<file path="src/rtl/multiplexer.sv">
// ---------------------------------------------------------------------------
// multiplexer
//
// Selects between functional data and BIST-controller data on its way to the
// memory. It also tracks which mode is active, pulses on each mode change and
// keeps a saturating count of those changes.
//
// Parameters
//   WIDTH    data width of normal_in / bist_in / out (1..1024)
//   REG_OUT  0 = combinational data path, 1 = registered data path
//
// Ports
//   clk           rising-edge clock for all state
//   rst           synchronous active-high reset
//   Nbart         mode select: 0 = normal, 1 = BIST
//   normal_in     functional-path data
//   bist_in       BIST-controller data
//   out           selected data toward the memory
//   bist_active   registered copy of Nbart
//   mode_switch   one-cycle pulse on each registered mode change
//   switch_count  saturating (at 255) count of mode changes since reset
// ---------------------------------------------------------------------------
module multiplexer #(
    parameter int unsigned WIDTH   = 10,
    parameter int unsigned REG_OUT = 0
) (
    input  logic             clk,
    input  logic             rst,
    input  logic             Nbart,
    input  logic [WIDTH-1:0] normal_in,
    input  logic [WIDTH-1:0] bist_in,
    output logic [WIDTH-1:0] out,
    output logic             bist_active,
    output logic             mode_switch,
    output logic [7:0]       switch_count
);

    logic [WIDTH-1:0] sel_data;

    always_comb begin
        sel_data = normal_in;
        if (Nbart) begin
            sel_data = bist_in;
        end
    end

    // Only the registered variant sees reset; the combinational path keeps
    // following its inputs even while rst is high.
    generate
        if (REG_OUT != 0) begin : g_reg_out
            logic [WIDTH-1:0] out_q;

            always_ff @(posedge clk) begin
                if (rst) begin
                    out_q <= '0;
                end else begin
                    out_q <= sel_data;
                end
            end

            assign out = out_q;
        end else begin : g_comb_out
            assign out = sel_data;
        end
    endgenerate

    // A change is detected by comparing the incoming select against the
    // value captured on the previous edge, so the pulse lines up with the
    // edge on which bist_active takes its new value.
    always_ff @(posedge clk) begin
        if (rst) begin
            bist_active  <= 1'b0;
            mode_switch  <= 1'b0;
            switch_count <= '0;
        end else begin
            bist_active <= Nbart;
            mode_switch <= Nbart ^ bist_active;
            if (mode_switch && (switch_count != 8'hFF)) begin
                switch_count <= switch_count + 8'd1;
            end
        end
    end

endmodule

</file>
<file path="config.mk">
export PLATFORM = asap7
export DESIGN_NAME = multiplexer
export DESIGN_NICKNAME = d
export VERILOG_FILES = /design/src/rtl/multiplexer.sv
export SDC_FILE = /design/constraint.sdc
export NUM_CORES = 1
export LEC_CHECK = 0
export BUFFER_PORTS_ARGS = -buffer_cell BUFx2_ASAP7_75t_R
export CAP_MARGIN = 20
export CORE_UTILIZATION = 37
export CORNER = TC
export CTS_CLUSTER_SIZE = 24
export DETAILED_ROUTE_END_ITERATION = 12
export PLACE_DENSITY = 0.7
export SETUP_SLACK_MARGIN = 30.0
export SYNTH_ARGS = -nofsm -noshare
export SYNTH_HDL_FRONTEND = slang
export SYNTH_SLANG_ARGS = --single-unit
</file>
<file path="constraint.sdc">
# times in ps, capacitances in fF
create_clock -name clk -period 430 [get_ports clk]
set_input_delay 21.5 -clock clk [delete_from_list [all_inputs] [get_ports clk]]
set_output_delay 21.5 -clock clk [all_outputs]
set_load 1 [all_outputs]
</file>
* Word-level counts from Yosys, hierarchy flattened *
Index checks and enable logic that the tools add are counted.

storage, ports and cells
  logic and storage cells = 8
  flip-flop bits (word level) = 10
  output and inout bits = 20
  input bits = 23

cells by class
  add/sub/neg operators = 1
  bitwise gates (word level) = 1
  muxes and demuxes = 1
  equal/unequal tests = 1
  reduce and logical (&&, ||, !) cells = 1

operators with widths
  kind                   number
  $mux W10               1
  $add A8 B1 Y8 const B  1
  $ne A8 B8 Y1 const B   1
  $logic_and A1 B1 Y1    1
  $xor A1 B1 Y1          1

* Logic depth before layout (Yosys ltp) *
Gate-level depths: netlist (run 1).

  depth after elaboration = 2
  mapped depth = 4
  depth with buffers taken out = 4

* Worst setup path after synthesis (run 1) *
No wires, ideal clock.

  kind = register to register
  start = register switch_count[3]
  end = register switch_count[7]
  required time = 411.4 ps
  data arrival time = 202.2 ps
  period minus slack after synthesis = 220.8 ps
  setup slack = 209.2 ps
  cell stages (with the launch flop) = 5
  cell sequence = DFFHQNx1 -> OR4x2 -> OR5x1 -> INVx1 -> OA21x2

on the way
  cells in the longest elaborated chain, start to end = 2

RTL lines
  item                                                                   RTL line  source
  from (decl)                                                            35        output logic [7:0] switch_count
  from (signal assigned)                                                 79        switch_count <= switch_count + 8'd1;
  parallel branches: the longest is 2 deep, another holds $add A8 B1 Y8  n/a

Parallel ways; which one is timed is not known.
A chain may end at the register's enable or synchronous reset.

* Final worst setup path (run 1) *
Same ends and word-level chain as after synthesis.

==> results of run 1 <==
-- sequential cells by signal (all words and copies together), names as in the netlist --
name,count
bist_active,1
mode_switch,1
switch_count,8
-- layout make-up --
type | count | share of cell area [%]
clock buffer | 4 | 2.573
inverter | 13 | 4.362
multi-input combinational | 50 | 39.60
sequential | 10 | 22.37
tap | 34 | 7.606
timing repair buffer | 42 | 23.49
-- worst paths after layout --
path | startpoint | to | slack (ps) | cells past startpoint
setup / recovery | switch_count[3] | switch_count[7] | 203 | 4
setup reg to reg | switch_count[3] | switch_count[7] | 203 | 4
hold reg to reg | switch_count[7] | switch_count[6] | 62 | 1
hold / removal | rst | switch_count[6] | 8 | 3
-- report_power, final --
part	internal, W	leakage (nW)	total (W)	switching [W]
clock	0.0000114	0.341	0.0000209	0.00000954
sequential	0.0000283	2.21	0.0000293	0.000000922
combinational	0.00000920	9.15	0.0000144	0.00000518
total	0.0000489	11.7	0.0000646	0.0000156
-- kinds of logic after synthesis --
logic type,Yosys count
buffers and inverters,14
flip-flops,10
AND/OR/NAND/NOR,26
XOR/XNOR,4
AO/OA/AOI/OAI,20
-- cell usage in the layout (no fill, tap or decap) --
cell type and count:
AND2x4 1, OR5x1 1, NOR3x1 1, OAI21x1 1, BUFx4f 1, INVx1 13
OA211x2 2, DFFHQNx1 10, XNOR2x1 3, BUFx2 45, AOI21x1 1, AND3x2 1
AND2x2 14, XNOR2x2 1, OR4x1 3, AO21x1 12, OR4x2 2, OA21x2 4
NOR2x1 2, NAND2x1 1
-- per-layer routing --
layer  track usage (%)  share of wire, %  vias to the layer above
M1                   -                 -                      329
M2               9.133                33                      342
M3               8.841                42                       50
M4               3.516                10                       34
M5               4.641                15                        0
M6                   0                 0                        0
M7                   0                 0                        -
-- through the flow --
step                      hold slack (ps)  utilization [%]  area (µm²)   power (W)  cells
final                               7.502            59.09       13.03  0.00006456    153
after global routing                6.711            59.09       13.03  0.00006687    153
after CTS                           6.935            59.09       13.03  0.00006502    153
after detailed placement            51.81            57.57       12.70  0.00004487    149
after global placement              52.50            57.57       12.70  0.00004477    149
after floorplan                     30.73                -       8.719  0.00003764     74
-- worst max-delay path, delay by kind of cell (launching register included) --
kind,cells,cell delay (ps)
flip-flops,1,72
AND/OR/NAND/NOR,2,105
AO/OA/AOI/OAI,1,23
buffers and inverters,1,15
==> results.toml, run 1 <==
[outcome]
status = "complete, no violations"

[floorplanning]
die_w_um = 6.854
core_um2 = 22.06
rows = 17
start_util_pct = 39.52
die_height_um = 6.854
ios = 43
die_area_um2 = 46.98

[yosys]
synth_area_per_cell_um2 = 0.1178
ys_top_cells_by_count = "14 x AND2x2, 13 x INVx1, 12 x AO21x1"
ys_types = 19
synth_most_common_cell = "AND2x2"
synthArstFlopShare_pct = 0
yosys_warnings = 1
ys_seq_area_share_pct = 33.44
synth.net_count = 97
yosysTopAreaCellShare_pct = 33.44
synthTopCellsByArea = "DFFHQNx1 33%, AND2x2 14%, AO21x1 12%"
synthAdderAreaFrac_pct = 0
synth-simple-area-share_pct = 29.26
synth-xor-area-share_pct = 7.860
postSynthCellCount = 74
netlist_area_um2 = 8.719
yosys_most_used_dff = "DFFHQNx1"
synth_compound_area_share_pct = 22.07
synth_top_area_cell = "DFFHQNx1"
ys_ff_latch = 10
synth_comb_area_leader = "simple AND/OR/NAND/NOR gates"

[drt]
drt-pass1-iter-count = 2
routed_wl_um = 190
num_vias = 755
wirelength_m2_um = 63
drc = 0
wl_m3_um = 79
vias_per_cell = 4.935
ant_nets = 0
wl_m4_um = 19
drtIter0Drc = 35
wl_per_cell_um = 1.242

[critical_path]
arrival_ps = 255
critPathSlowestCell = "DFFHQNx1"
max_stage_delay_ps = 72
cp.required_ps = 458
crit_path_cell_trace = "OR4x2, OR5x1, INVx1, OA21x2"
path_max_fanout = 6
worstSetupPathType = "reg -> reg"
startpoint_type = "flop"
worstSetupEndpointType = "flop"

[cells_and_area]
multiInputGateArea_um2 = 5.161
fillers = 150
regArea_um2 = 2.916
nets = 143
drive_gt1_share_pct = 59.66
n_antenna_cell = 0
syn_to_final_growth_pct = 49.50

[power]
ir_drop_mv = 2.121
p_leak_nw = 11.71
powerDensity_nw_per_um2 = 4953

[timing]
fin_ws_ps = 203.4
hold_viol_final = 0
fin_setup_tns_ps = 0
fin_crit_ps = 226.6
rsz0062_at_grt = "no"
setup_viol = 0
slew_viol_final = 0
worst_slew_pin_slew_ps = 65.51
relSlewSlack_pct = 79.53
fin_skew_ps = 2.098
timing.fmax_ghz = 4.414
period_share_pct = 52.69

[global_routing]
grt_overflow = 0
grt_first_pass_wirelength_um = 319
grt_max_degree = 14
grt_pass1_vias = 741
grt_usage_pct = 5.213

[clocking]
post_cts.repair.setup_buffers = 0
cts_sinks = 10
postCtsHoldBufs = 0
cts_buffers = 3
cts_htree_levels = 1
clk_latency_ps = 39
post_cts_resized = 0
clkSlewWorstSetupHoldPaths_ps = 20
cts_tree = "built"
cts_max_path_buffers = 2
cts-root-buf = "BUFx2"

[placement]
pre_cts_ws_ps = 202.3
place_congestion = 0.4611
port_buffers = 42
dp_hpwl_um = 168

[min_path]
hp-class = "in -> reg"

[flow_run]
drv_cap = 0
(Power assumes the default switching activity.)
==> run 2: changes to the inputs <==
Clock period 430 ps to 210 ps, I/O delays scaled along.
==> results.toml, run 2 (synthesis gave the netlist of run 1 again) <==
[critical_path]
path_buf_inv = 1
arrival_ps = 230
r2r-start = "switch_count[0]"
path_max_fanout = 5
worstSetupEndpointType = "flop"
startpoint_type = "flop"
cp.required_ps = 238
worstSetupPathType = "reg -> reg"
critPathSlowestCell = "DFFHQNx1"
crit_path_cell_trace = "OR4x2, OR5x1, INVx1, OA21x2"
crit_family = "simple AND/OR/NAND/NOR gates"
worstSetupStartpoint = "switch_count[0]"
max_stage_delay_ps = 59

[timing]
period_share_pct = 96.27
fin_setup_tns_ps = 0
relSlewSlack_pct = 79.87
setup_viol = 0
rsz0062_at_grt = "yes"
hold_viol_final = 0
timing.fmax_ghz = 4.947
hold_ws_ps = 8.988
fin_crit_ps = 202.2
fin_ws_ps = 7.837
slew_viol_final = 0
worst_slew_pin_slew_ps = 64.42
fin_skew_ps = 2.355

[drt]
num_vias = 840
wl_m3_um = 98
drtIter0Drc = 2
drc = 0
ant_nets = 0
drt-pass1-iter-count = 3
wirelength_m2_um = 67
wl_per_cell_um = 1.293
routed_wl_um = 212
vias_per_cell = 5.122
wl_m4_um = 15

[global_routing]
grt_usage_pct = 5.510
grt_pass1_vias = 839
grt_max_degree = 14
grt_overflow = 0
grt_first_pass_wirelength_um = 339

[clocking]
cts_htree_levels = 1
cts_buffers = 3
cts_sinks = 10
cts-root-buf = "BUFx2"
cts_tree = "built"
clkSlewWorstSetupHoldPaths_ps = 17
cts_max_path_buffers = 2
clk_latency_ps = 38

[cells_and_area]
top_register = "switch_count"
design_area_um2 = 14.01
drive_gt1_share_pct = 63.08
n_antenna_cell = 0
final_cell_mix = "46 x BUFx2, 14 x AND2x2, 13 x INVx1"
nets = 155
final_common_cell = "BUFx2"
syn_to_final_growth_pct = 60.70
fillers = 120
reg_top3 = "switch_count (8), bist_active (1), mode_switch (1)"
largest_register_ffs = 8

[power]
swShare_pct = 24.62
clkPwrFrac_pct = 25.9
p_int_w = 0.00009343
ir_drop_mv = 3.439
seqPwrFrac_pct = 47.9
powerDensity_nw_per_um2 = 8848
comb_power_share_pct = 26.2
total_power_w = 0.0001240
p_leak_nw = 13.98
switchingPower_w = 0.00003052

[floorplanning]
die_w_um = 6.854
ios = 43
die_area_um2 = 46.98
core_um2 = 22.06
rows = 17
start_util_pct = 39.52
die_height_um = 6.854

[placement]
port_buffers = 42
pre_cts_ws_ps = -1.519
place_congestion = 0.5174
dp_hpwl_um = 183.8
dpl-instance-area_um2 = 13.40

[outcome]
status = "complete, no violations"

[flow_run]
drv_cap = 0

[min_path]
hp-class = "in -> reg"
hold_start = "Nbart"
[run 2: layer usage]
metal  up-vias  global-route usage, %  part of all wire [%]
M4          35                  2.573                   7.1
M6           0                      0                     0
M7           -                      0                     0
M5           0                  4.816                    14
M2         398                  9.182                    32
M1         353                      -                     -
M3          54                  10.67                    46
[run 2: per-stage QoR]
step,std cells,utilization (%)
after global routing,164,63.52
after CTS,164,63.25
after floorplan,74,-
final,164,63.52
after global placement,157,60.74
after detailed placement,157,60.74
[run 2: cell type report]
class / instances / area [µm²] / share of cell area (%)
Inverter: 13 / 0.5686 / 4.058
Sequential cell: 10 / 2.916 / 20.81
Timing Repair Buffer: 54 / 4.155 / 29.66
Tap cell: 34 / 0.9914 / 7.076
Clock buffer: 3 / 0.2187 / 1.561
Multi-Input combinational cell: 50 / 5.161 / 36.84
[run 2: worst reg2reg max path: stages (launching register included)]
cell      delay [ps]
DFFHQNx1          59
OR4x2             56
OR5x1             41
INVx1             13
OA21x2            23
[run 2: worst paths after layout]
path | slack, ps | cells past startpoint | to
setup / recovery | 8 | 4 | switch_count[7]
hold reg to reg | 73 | 2 | switch_count[6]
hold / removal | 9 | 2 | bist_active
setup reg to reg | 8 | 4 | switch_count[7]
[run 2: power groups by stage]
| stage | Combinational (W) | Clock, W | Sequential (W) |
|---|---|---|---|
| after floorplan | 0.0000152 | 0 | 0.0000618 |
| after detailed placement | 0.0000313 | 0 | 0.0000617 |
| after CTS | 0.0000329 | 0.0000330 | 0.0000593 |
| after global placement | 0.0000312 | 0 | 0.0000617 |
| final | 0.0000325 | 0.0000320 | 0.0000594 |
| after global routing | 0.0000338 | 0.0000350 | 0.0000593 |
[run 2: timing repair]
action | CTS | global route
gates resized for setup | 0 | 1
hold buffers | 1 | 0
setup endpoints to repair | 8 | 8
pin swaps | 5 | 3
setup buffers | 3 | 0
hold endpoints to repair | 1 | 0
==> run 3: changes to the inputs <==
Clock period 210 ps to 230 ps, I/O delays scaled along.
==> results.toml, run 3 (synthesis gave the netlist of run 1 again) <==
[critical_path]
worstSetupPathType = "reg -> reg"
cp.required_ps = 258
worstSetupEndpointType = "flop"
arrival_ps = 234
startpoint_type = "flop"
path_max_fanout = 5
rr_endpoint = "switch_count[7]"
ff2ff_path_depth = 4
r2r-start = "switch_count[0]"
r2r_setup_slack_ps = 25

[cells_and_area]
drive_gt1_share_pct = 62.79
syn_to_final_growth_pct = 59.03
n_antenna_cell = 0
nets = 154
final_common_cell = "BUFx2"
top_register = "switch_count"
final_cell_mix = "46 x BUFx2, 14 x AND2x2, 13 x INVx1"
largest_register_ffs = 8
reg_top3 = "switch_count (8), bist_active (1), mode_switch (1)"

[timing]
hold_viol_final = 0
fin_ws_ps = 24.74
timing.fmax_ghz = 4.872
slew_viol_final = 0
hold_ws_ps = 9.464
relSlewSlack_pct = 79.67
period_share_pct = 89.24
worst_slew_pin_slew_ps = 65.06
fin_setup_tns_ps = 0
rsz0062_at_grt = "yes"
fin_crit_ps = 205.3
fin_skew_ps = 2.272
setup_viol = 0

[clocking]
cts_htree_levels = 1
clk_latency_ps = 39
cts_tree = "built"
cts-root-buf = "BUFx2"
cts_max_path_buffers = 2
cts_sinks = 10
clkSlewWorstSetupHoldPaths_ps = 18
cts_buffers = 3

[floorplanning]
die_area_um2 = 46.98
start_util_pct = 39.52
core_um2 = 22.06
die_height_um = 6.854
die_w_um = 6.854
rows = 17
ios = 43

[drt]
drc = 0
ant_nets = 0
num_vias = 826
drt-pass1-iter-count = 3
wl_per_cell_um = 1.264
vias_per_cell = 5.067
drtIter0Drc = 14
routed_wl_um = 206

[global_routing]
grt_usage_pct = 5.468
grt_max_degree = 14
grt_overflow = 0
grt_first_pass_wirelength_um = 332
grt_pass1_vias = 804

[placement]
place_congestion = 0.5010
pre_cts_ws_ps = 15.79
dp_hpwl_um = 175.9
port_buffers = 42

[min_path]
hp-class = "in -> reg"
hold_end = "bist_active"
hold_start = "Nbart"
hold_depth = 2

[power]
ir_drop_mv = 3.061
p_leak_nw = 13.57
powerDensity_nw_per_um2 = 8206

[flow_run]
drv_cap = 0

[outcome]
status = "complete, no violations"
run 3: changes by cell type in the layout (fill, tap and decap cells not counted), sizes merged:
cell / delta
BUF: -1
run 3: area by class of cell:
type / instances / area (µm²)
repair buffers: 53 / 4.010
fillers: 129 / 8.194
inverters: 13 / 0.5686
multi-input cells: 50 / 5.161
well taps: 34 / 0.9914
flip-flops and latches: 10 / 2.916
clock buffers: 3 / 0.2187
run 3: worst max-delay path by stage:
stage / start / to / slack (ps)
CTS: switch_count[0] / switch_count[7] / 23
floorplan: switch_count[3] / switch_count[7] / 16
global route: switch_count[0] / switch_count[7] / 18
finish: switch_count[0] / switch_count[7] / 25
detailed placement: switch_count[2] / switch_count[7] / 16
global placement: switch_count[2] / switch_count[7] / 17
run 3: power by group:
group | internal, W | total, W | switching (W)
Combinational | 0.0000187 | 0.0000294 | 0.0000107
Clock | 0.0000134 | 0.0000301 | 0.0000167
Sequential | 0.0000531 | 0.0000543 | 0.00000120
Total | 0.0000852 | 0.000114 | 0.0000285
run 3: worst max-delay path, stage by stage, from the launching register on:
cell      delay [ps]
DFFHQNx1          63
OR4x2             53
OR5x1             40
INVx1             14
OA21x2            23
run 3: metrics by stage:
| step | instance area, µm² | total power (W) | cells | utilization, % |
|---|---|---|---|---|
| after global routing | 13.87 | 0.0001172 | 163 | 62.86 |
| after CTS | 13.60 | 0.0001139 | 160 | 61.67 |
| after floorplan | 8.719 | 0.00007037 | 74 | - |
| after detailed placement | 13.05 | 0.00008421 | 153 | 59.15 |
| final | 13.87 | 0.0001138 | 163 | 62.86 |
| after global placement | 13.05 | 0.00008410 | 153 | 59.15 |
run 3: what timing repair did:
item | in CTS | in global routing
setup buffers | 3 | 3
pin swaps | 2 | 3
hold endpoints to repair | 1 | 0
hold buffers | 1 | 0
endpoints found under the setup margin | 4 | 4
resized for setup | 0 | 0
run 3: per-layer routing:
metal  up-vias  routed length (µm)  GRT usage, %
M1         352                   -             -
M2         375                  65         9.288
M3          62                  93         10.02
M4          37                  17         2.916
M5           0                  30         4.991
M6           0                   0             0
M7           -                   0             0
